$ cat src/rtl/rom_access_sched.sv
// Arbitrates two request lanes onto the C, Occ and read/D ROMs and returns one
// registered response per granted access. Every output comes straight from a flop.
module rom_access_sched #(
  parameter int ROM_LAT = 1
) (
  input  logic        clk,
  input  logic        rst,
  input  logic        req0,
  input  logic        req1,
  input  logic [26:0] word0,
  input  logic [26:0] word1,
  output logic        gnt0,
  output logic        gnt1,
  output logic        busy,
  output logic        ce_rom_C,
  output logic        ce_rom_Occ,
  output logic        ce_rom_read_and_D,
  output logic [1:0]  addr_rom_C,
  output logic [7:0]  addr1_rom_Occ,
  output logic [7:0]  addr2_rom_Occ,
  output logic [7:0]  addr_rom_read_and_D,
  input  logic [7:0]  data,
  input  logic [31:0] data_1,
  input  logic [31:0] data_2,
  input  logic [7:0]  d_i,
  input  logic [1:0]  read_i,
  output logic        rsp_valid,
  output logic        rsp_id,
  output logic [7:0]  rsp_C,
  output logic [7:0]  rsp_occ1,
  output logic [7:0]  rsp_occ2,
  output logic [7:0]  rsp_d,
  output logic [1:0]  rsp_read
);

  typedef enum logic [1:0] {IDLE, ISSUE, WAIT, RESP} state_t;

  localparam logic [1:0] LAT_M1 = 2'(ROM_LAT - 1);

  state_t      state_q, state_d;
  logic [1:0]  cnt_q, cnt_d;
  logic        last_q, last_d;
  logic        id_q, id_d;
  logic [26:0] word_q, word_d;
  logic        gnt0_q, gnt0_d, gnt1_q, gnt1_d, busy_q, busy_d;
  logic        ce_c_q, ce_c_d, ce_occ_q, ce_occ_d, ce_rd_q, ce_rd_d;
  logic [1:0]  addr_c_q, addr_c_d;
  logic [7:0]  addr1_q, addr1_d, addr2_q, addr2_d, addr_rd_q, addr_rd_d;
  logic        rsp_valid_q, rsp_valid_d, rsp_id_q, rsp_id_d;
  logic [7:0]  rsp_c_q, rsp_c_d, rsp_occ1_q, rsp_occ1_d, rsp_occ2_q, rsp_occ2_d;
  logic [7:0]  rsp_d_q, rsp_d_d;
  logic [1:0]  rsp_read_q, rsp_read_d;

  logic        op_s, pick1_s, grant_en_s, issue_s, capture_s;
  logic [1:0]  sym_s;
  logic [7:0]  i_s, k_s, l_s;

  // Occ words pack one count byte per symbol, A in the low byte.
  function automatic logic [7:0] sel_byte(input logic [31:0] w, input logic [1:0] s);
    logic [7:0] b;
    case (s)
      2'd0:    b = w[7:0];
      2'd1:    b = w[15:8];
      2'd2:    b = w[23:16];
      2'd3:    b = w[31:24];
      default: b = 8'd0;
    endcase
    return b;
  endfunction

  assign op_s  = word_q[26];
  assign sym_s = word_q[25:24];
  assign i_s   = word_q[23:16];
  assign k_s   = word_q[15:8];
  assign l_s   = word_q[7:0];

  // Next-state, arbitration and next values of every registered output.
  always_comb begin
    state_d     = state_q;
    cnt_d       = cnt_q;
    last_d      = last_q;
    id_d        = id_q;
    word_d      = word_q;
    rsp_c_d     = rsp_c_q;
    rsp_occ1_d  = rsp_occ1_q;
    rsp_occ2_d  = rsp_occ2_q;
    rsp_d_d     = rsp_d_q;
    rsp_read_d  = rsp_read_q;
    capture_s   = 1'b0;
    case (state_q)
      IDLE: begin
        if (gnt0_q || gnt1_q) state_d = ISSUE;
        else                  state_d = IDLE;
      end
      ISSUE: begin
        state_d = WAIT;
        cnt_d   = LAT_M1;
      end
      WAIT: begin
        if (cnt_q == 2'd0) begin
          state_d   = RESP;
          capture_s = 1'b1;
        end else begin
          cnt_d = cnt_q - 2'd1;
        end
      end
      RESP:    state_d = IDLE;
      default: state_d = IDLE;
    endcase

    // A grant is issued for the cycle the machine sits in IDLE, so arbitration
    // runs whenever the next state is IDLE (including the RESP->IDLE step).
    grant_en_s = (state_d == IDLE);
    pick1_s    = req1 && (!req0 || !last_q);
    gnt1_d     = grant_en_s && pick1_s;
    gnt0_d     = grant_en_s && req0 && !pick1_s;
    if (gnt0_d || gnt1_d) begin
      word_d = pick1_s ? word1 : word0;
      id_d   = pick1_s;
      last_d = pick1_s;
    end else begin
      word_d = word_q;
    end

    issue_s     = (state_d == ISSUE);
    ce_c_d      = issue_s && op_s;
    ce_occ_d    = issue_s && op_s;
    ce_rd_d     = issue_s && !op_s;
    addr_c_d    = ce_c_d ? sym_s : 2'd0;
    addr1_d     = ce_occ_d ? (k_s - 8'd1) : 8'd0;
    addr2_d     = ce_occ_d ? l_s : 8'd0;
    addr_rd_d   = ce_rd_d ? i_s : 8'd0;
    busy_d      = (state_d != IDLE);
    rsp_valid_d = (state_d == RESP);
    rsp_id_d    = (state_d == RESP) ? id_q : 1'b0;

    if (capture_s && op_s) begin
      rsp_c_d    = data;
      rsp_occ1_d = (k_s == 8'd0) ? 8'd0 : sel_byte(data_1, sym_s);
      rsp_occ2_d = sel_byte(data_2, sym_s);
      rsp_d_d    = 8'd0;
      rsp_read_d = 2'd0;
    end else if (capture_s) begin
      rsp_c_d    = 8'd0;
      rsp_occ1_d = 8'd0;
      rsp_occ2_d = 8'd0;
      rsp_d_d    = d_i;
      rsp_read_d = read_i;
    end else begin
      rsp_c_d    = rsp_c_q;
    end
  end

  // State, pointer and output registers; reset leaves lane 0 with priority.
  always_ff @(posedge clk or posedge rst) begin
    if (rst) begin
      state_q     <= IDLE;
      cnt_q       <= 2'd0;
      last_q      <= 1'b1;
      id_q        <= 1'b0;
      word_q      <= 27'd0;
      gnt0_q      <= 1'b0;
      gnt1_q      <= 1'b0;
      busy_q      <= 1'b0;
      ce_c_q      <= 1'b0;
      ce_occ_q    <= 1'b0;
      ce_rd_q     <= 1'b0;
      addr_c_q    <= 2'd0;
      addr1_q     <= 8'd0;
      addr2_q     <= 8'd0;
      addr_rd_q   <= 8'd0;
      rsp_valid_q <= 1'b0;
      rsp_id_q    <= 1'b0;
      rsp_c_q     <= 8'd0;
      rsp_occ1_q  <= 8'd0;
      rsp_occ2_q  <= 8'd0;
      rsp_d_q     <= 8'd0;
      rsp_read_q  <= 2'd0;
    end else begin
      state_q     <= state_d;
      cnt_q       <= cnt_d;
      last_q      <= last_d;
      id_q        <= id_d;
      word_q      <= word_d;
      gnt0_q      <= gnt0_d;
      gnt1_q      <= gnt1_d;
      busy_q      <= busy_d;
      ce_c_q      <= ce_c_d;
      ce_occ_q    <= ce_occ_d;
      ce_rd_q     <= ce_rd_d;
      addr_c_q    <= addr_c_d;
      addr1_q     <= addr1_d;
      addr2_q     <= addr2_d;
      addr_rd_q   <= addr_rd_d;
      rsp_valid_q <= rsp_valid_d;
      rsp_id_q    <= rsp_id_d;
      rsp_c_q     <= rsp_c_d;
      rsp_occ1_q  <= rsp_occ1_d;
      rsp_occ2_q  <= rsp_occ2_d;
      rsp_d_q     <= rsp_d_d;
      rsp_read_q  <= rsp_read_d;
    end
  end

  assign gnt0                = gnt0_q;
  assign gnt1                = gnt1_q;
  assign busy                = busy_q;
  assign ce_rom_C            = ce_c_q;
  assign ce_rom_Occ          = ce_occ_q;
  assign ce_rom_read_and_D   = ce_rd_q;
  assign addr_rom_C          = addr_c_q;
  assign addr1_rom_Occ       = addr1_q;
  assign addr2_rom_Occ       = addr2_q;
  assign addr_rom_read_and_D = addr_rd_q;
  assign rsp_valid           = rsp_valid_q;
  assign rsp_id              = rsp_id_q;
  assign rsp_C               = rsp_c_q;
  assign rsp_occ1            = rsp_occ1_q;
  assign rsp_occ2            = rsp_occ2_q;
  assign rsp_d               = rsp_d_q;
  assign rsp_read            = rsp_read_q;

endmodule

$ cat config.mk
export PLATFORM = ihp-sg13g2
export DESIGN_NAME = rom_access_sched
export DESIGN_NICKNAME = d
export VERILOG_FILES = /design/src/rtl/rom_access_sched.sv
export SDC_FILE = /design/constraint.sdc
export NUM_CORES = 1
export LEC_CHECK = 0
export BUFFER_PORTS_ARGS = -buffer_cell sg13g2_buf_2
export CORE_MARGIN = 20
export CORE_UTILIZATION = 49
export CTS_CLUSTER_DIAMETER = 30
export DETAILED_ROUTE_END_ITERATION = 8
export PLACE_DENSITY = 0.83
export SLEW_MARGIN = 25
export SYNTH_ARGS = -nofsm -noshare
export SYNTH_HDL_FRONTEND = slang
export SYNTH_SLANG_ARGS = --single-unit
$ cat constraint.sdc
create_clock -name clk -period 3.1 [get_ports clk]
set_clock_uncertainty 0.2 [all_clocks]
set_input_delay 0.31 -clock clk [delete_from_list [all_inputs] [get_ports clk]]
set_output_delay 0.31 -clock clk [all_outputs]
set_load 0.02 [all_outputs]
==> results of run 1 <==
==> cell usage after synthesis <==
cell type  count  area (um2)
a21o_1         1        12.7
a21oi_1        7        63.5
a22oi_1       27         293
and2_1         2        18.1
and3_1         1        12.7
buf_1         22         160
buf_2          9        81.6
buf_4          2        29.0
dfrbpq_1     100        4900
inv_1         57         310
inv_2          2        14.5
mux4_1        16         610
nand2_1       39         283
nand2b_1       2        18.1
nand3_1        9        81.6
nand3b_1      27         343
nor2_1        22         160
nor2b_1        1        9.07
nor3_1         9        81.6
nor4_1         1        10.9
nor4_2         1        21.8
o21ai_1       68         617
or2_1          1        9.07
or3_1          1        12.7
or4_1          2        29.0
xnor2_1        2        29.0
xor2_1         2        29.0
==> worst max-delay path by stage <==
stage,slack (ps),start,cells past startpoint,end
final,1380,state_q[0]$_DFF_PP0_,8,rsp_d[6]$_DFFE_PP0P_
after global placement,1450,req0,7,word_q[7]$_DFFE_PP0P_
after floorplan,660,rst,1,addr1_rom_Occ[0]$_DFF_PP0_
after global routing,1220,state_q[0]$_DFF_PP0_,8,rsp_d[6]$_DFFE_PP0P_
after CTS,1440,state_q[0]$_DFF_PP0_,8,rsp_read[0]$_DFFE_PP0P_
after detailed placement,1400,req0,7,word_q[5]$_DFFE_PP0P_
==> metal layers <==
layer	global-route usage, %	wire length (um)
Metal2	22.7	10200
Metal3	15.0	9460
Metal4	0.208	348
Metal5	0	8
==> layout by cell type (no fill, tap or decap) <==
master,instances
buf_4,1
mux4_1,16
nand2_1,39
nor2b_1,1
xnor2_1,2
nand3b_1,27
nor4_2,1
inv_2,2
or2_1,1
nor3_1,9
dfrbpq_1,100
or4_1,2
nor4_1,1
or3_1,1
inv_1,69
buf_1,51
a21o_1,1
nand3_1,9
nand2b_1,2
a21oi_1,7
buf_2,207
nor2_1,22
dlygate4sd3_1,27
o21ai_1,68
and2_1,2
a22oi_1,27
xor2_1,2
buf_8,16
and3_1,1
==> state kept, by name, indices dropped and copies added, names as in the netlist, 8 cells and up <==
name                 cells
rsp_C                    8
addr2_rom_Occ            8
rsp_occ1                 8
rsp_occ2                 8
rsp_d                    8
addr1_rom_Occ            8
word_q                  27
addr_rom_read_and_D      8
==> through the flow <==
step	setup slack (ps)	hold WS, ps	utilization [%]	power (uW)
floorplan	660	54.4	-	3530
global placement	1450	66.0	63.4	3980
detailed placement	1400	71.1	63.4	4040
CTS	1440	1.42	69.0	4770
global route	1220	1.79	69.0	4980
finish	1380	15.8	69.0	4760
==> where the power goes <==
part / internal (uW) / switching (uW)
combinational: 637 / 867
clock: 401 / 312
sequential: 2390 / 153
==> cells by family after synthesis <==
family / count (synthesis) / synth area share, %
AOI/OAI and AO/OA: 103 / 12.0
xor gates and xnor gates: 4 / 0.705
buffers and inverters: 92 / 7.22
DFF: 100 / 59.5
muxes: 16 / 7.40
and+or+nand+nor: 118 / 13.2
==> area by class of cell <==
type                    instances  share of cell area, %
clock buffers                  17                   3.53
inverters                      59                   2.92
flip-flops and latches        100                   44.1
repair buffers                285                   24.2
multi-input cells             241                   24.7
clock inverters                12                  0.588
==> tightest hold or removal path, cell delays in order <==
cell and delay [ps]:
buf_2 60, o21ai_1 90, a22oi_1 50
==> what timing repair did <==
item,4_1_cts,5_1_grt
setup endpoints to repair,0,0
setup buffers,0,0
hold buffers,27,0
hold endpoints to repair,27,0
==> results by group, run 1 <==
Outcome
  – Status: finished, violations left
  – Violations in the final reports: fanout limit

STA
  – Slew Limit Fails: 0
  – RSZ-0062 raised after global routing: no
  – Endpoints failing setup: 0
  – Tmin final: 1720 ps
  – Max-fanout violation count: 1
  – Actual slew at the worst max-slew pin: 453 ps
  – Top achievable clock speed: 582 MHz
  – Final Hold Fails: 0
  – Final period utilization: 55.4%
  – Rel. slew slack: 81.9%
  – Setup Total Neg Slack: 0 ps

Layout
  – Fill count: 757
  – Fin area: 11,100 um2
  – Final nets: 844
  – Final Non-Filler Cells: 714
  – Storage cell area: 4900 um2
  – Layout cell share with drive strength beyond 1: 31.8%
  – Ant diodes: 0
  – Multi-input logic area: 2750 um2
  – Area grow syn2layout: 34.9%

Die
  – # Taps: 0
  – Die width: 170 um
  – Die Ht: 170 um
  – Num ports: 208
  – Die area: 28,800 um2
  – Initial Util: 51.2%
  – Core Area: 16,100 um2
  – Rows: 33

Setup path
  – Reg2reg path depth: 8
  – R2R Path End: rsp_d[6]$_DFFE_PP0P_
  – Setup crit end kind: register
  – RR Startpoint: state_q[0]$_DFF_PP0_
  – Crit path max-delay family: buffers and inverters
  – CP Cell Sequence: nand2b_1 > or3_1 > buf_1 > buf_1 > buf_1 > buf_1 > nand2_1 > o21ai_1
  – Critical path's slowest cell: dfrbpq_1
  – Worst EP required: 3080 ps
  – Crit-path max FO: 8
  – Startpoint types: register
  – Buf/Inv on CP: 4
  – Flop2flop setup slack: 1380 ps
  – Crit path kind: register to register
  – Cell seen most often among critical-path stages: buf_1
  – Slowest stage delay, CP: 240 ps
  – Worst Path Arrival: 1700 ps

Global routing
  – GRT Total Usage: 9.24%
  – Antenna violations before repair: 0
  – Largest net degree at the start of global routing: 17
  – Grt ovf: 0
  – First-pass GRT wire length: 29,500 um
  – Vias in the first global route: 4,167

Clocking
  – Clock sinks: 100
  – Clk buf depth: 2
  – Inserted Clock Buffers: 17
  – Skew-Pair Late Insertion Delay: 330 ps
  – CTS clk-pin slew, worst paths: 40 ps
  – CTS root buf: buf_4
  – CTS H-tree depth: 4
  – CTS resizes: 0
  – CTS tree: done

Placement
  – Placed inst area: 10,200 um2
  – Port bufs: 207
  – Routability-driven placement congestion ratio: 0.619
  – Post-Place Cells: 658
  – Post-DP HPWL: 16,300 um

Hold path
  – Hold_sp: word1[20]
  – Worst Hold Endpoint: word_q[20]$_DFFE_PP0P_
  – Hold Crit Class: primary input to register
  – Worst Hold Depth: 3

Power
  – Static Leakage: 0.394 uW
  – Peak VDD IR: 0.00586 V
  – PD cells: 428 nW/um2

Logic synthesis
  – Mean Syn Cell Area: 19.0 um2
  – Flops & latches, synth: 100
  – Synthesized Nets: 573
  – Synth cell types: 27
  – Seq/Total Area, Yosys: 59.5%
  – Mapped Cells: 433
  – Area of the mapped netlist: 8240 um2
  – Synth warnings: 1

Route
  – DRT Pass-1 Iters: 4
  – Vias/cell: 5.59
  – DR vias: 3,992
  – Drt initial violations: 207
  – Routed length per instance: 28.1 um
  – Antenna Nets Post-Route: 0
  – Total wire length: 20,100 um
  – # DRC: 0

Run
  – Max cap viols: 0
Power figures use the tool's default switching activity.
==> run 2, diff against run 1 <==
==> constraint.sdc (replaced) <==
create_clock -name clk -period 1.6 [get_ports clk]
set_clock_uncertainty 0.2 [all_clocks]
set_input_delay 0.16 -clock clk [delete_from_list [all_inputs] [get_ports clk]]
set_output_delay 0.16 -clock clk [all_outputs]
set_load 0.02 [all_outputs]
==> results by group, run 2 (synthesis results as in run 1) <==
Outcome
  – Status: finished, violations left
  – Violations in the final reports: fanout limit

STA
  – Endpoints failing setup: 0
  – Rel. slew slack: 83.8%
  – Final period utilization: 95.6%
  – Setup Total Neg Slack: 0 ps
  – Actual slew at the worst max-slew pin: 407 ps
  – Slew Limit Fails: 0
  – Tmin final: 1530 ps
  – Top achievable clock speed: 653 MHz
  – RSZ-0062 raised after global routing: no
  – Max-fanout violation count: 1
  – Final Hold Fails: 0

Global routing
  – Largest net degree at the start of global routing: 17
  – Grt ovf: 0
  – Antenna violations before repair: 0
  – Vias in the first global route: 4,599
  – First-pass GRT wire length: 36,100 um
  – GRT Total Usage: 11.5%

Route
  – Routed length per instance: 30.0 um
  – WL Metal3: 10,300 um
  – DRT Pass-1 Iters: 4
  – Metal4 wire length: 1620 um
  – Total wire length: 24,700 um
  – DR vias: 4,785
  – # DRC: 0
  – Vias/cell: 5.83
  – Drt initial violations: 305
  – Metal2 Wirelength: 12,700 um
  – Antenna Nets Post-Route: 0

Clocking
  – CTS H-tree depth: 4
  – Inserted Clock Buffers: 17
  – CTS tree: done
  – Clk buf depth: 2
  – Skew-Pair Late Insertion Delay: 330 ps
  – CTS root buf: buf_4
  – CTS clk-pin slew, worst paths: 40 ps
  – Clock sinks: 100

Die
  – Num ports: 208
  – Core Area: 16,100 um2
  – Die area: 28,800 um2
  – Rows: 33
  – Die Ht: 170 um
  – # Taps: 0
  – Die width: 170 um
  – Initial Util: 51.2%

Layout
  – Max reg flops: 27
  – Fin area: 12,800 um2
  – Final nets: 951
  – Area grow syn2layout: 54.8%
  – Largest Register: word_q
  – Most frequent cells in the layout: 215 x buf_2, 119 x dlygate4sd3_1, 99 x dfrbpq_1
  – Commonest non-fill, non-tap cell in the layout: buf_2
  – Layout cell share with drive strength beyond 1: 29.1%
  – Ant diodes: 0
  – Fill count: 576

Hold path
  – Hold Crit Class: primary input to register

Setup path
  – Crit path kind: primary input to register
  – Buf/Inv on CP: 4
  – Crit path max-delay family: buffers and inverters
  – Worst Path Arrival: 1530 ps
  – Worst EP required: 1600 ps
  – CP Cell Sequence: dlygate4sd3_1 > buf_2 > nand2_2 > buf_1 > nand3b_1 > o21ai_1 > dlygate4sd3_1 > a22oi_1
  – Slowest stage delay, CP: 400 ps
  – Startpoint types: primary input
  – Critical path's slowest cell: dlygate4sd3_1
  – Setup crit end kind: register
  – Cell seen most often among critical-path stages: dlygate4sd3_1
  – Crit-path max FO: 7

Power
  – Power Total: 9730 uW
  – Peak VDD IR: 0.0124 V
  – Static Leakage: 0.339 uW
  – PD cells: 763 nW/um2

Placement
  – Port bufs: 207
  – Post-DP HPWL: 16,300 um
  – Routability-driven placement congestion ratio: 0.609
  – Placed inst area: 10,300 um2

Run
  – Max cap viols: 0
[run 2: cell types whose count changed in the layout (fill, tap and decap cells not counted), sizes merged]
cell / delta
dlygate4sd3: +92
buf: +15
[run 2: report_power, final]
part | internal, uW | switching [uW] | total (uW)
Combinational | 1580 | 1830 | 3410
Clock | 776 | 594 | 1370
Sequential | 4640 | 311 | 4950
[run 2: repair_timing]
item,CTS,global route
endpoints found under the setup margin,0,27
hold endpoints to repair,68,0
setup buffers,0,2
gates resized for setup,0,6
hold buffers,119,0
[run 2: per-layer routing]
metal / GRT usage [%] / part of all wire (%)
Metal2: 30.0 / 52
Metal3: 16.2 / 42
Metal4: 1.54 / 6.6
Metal5: 0.0124 / 0
[run 2: final timing paths]
path / from / to / slack (ps) / depth (start not counted)
max in group asynchronous: rst / word_q[14]$_DFFE_PP0P_ / 410 / 5
hold / removal: data_1[21] / rsp_occ1[5]$_DFFE_PP0P_ / 20 / 4
setup reg to reg: state_q[1]$_DFF_PP0_ / id_q$_DFFE_PP0P_ / 80 / 6
min in group asynchronous: rst / word_q[2]$_DFFE_PP0P_ / 270 / 3
setup / recovery: req1 / word_q[26]$_DFFE_PP0P_ / 70 / 8
hold reg to reg: word_q[7]$_DFFE_PP0P_ / addr2_rom_Occ[7]$_DFF_PP0_ / 80 / 2
[run 2: area by class of cell]
class,count,area [um2],share of cell area (%)
multi-input combinational,241,2750,21.6
timing repair buffer,392,4320,33.9
clock inverter,12,65.3,0.512
sequential,100,4900,38.4
clock buffer,17,392,3.07
inverter,59,327,2.56
[run 2: worst register-to-register path: cells and delay by family, from the launching register on]
family / cells / stage delay (ps)
AOI/OAI and AO/OA: 1 / 150
buffers and inverters: 2 / 510
DFF: 1 / 220
and+or+nand+nor: 3 / 320
[run 2: stage by stage]
| stage | utilization (%) | cells | worst slack [ps] | hold WS (ps) |
|---|---|---|---|---|
| global placement | 64.1 | 671 | 215 | 64.2 |
| CTS | 79.0 | 819 | 17.0 | 0.349 |
| detailed placement | 64.1 | 671 | 180 | 72.1 |
| finish | 79.2 | 821 | 69.8 | 21.2 |
| floorplan | - | 433 | 158 | 54.4 |
| global route | 79.2 | 821 | 27.4 | 7.68 |
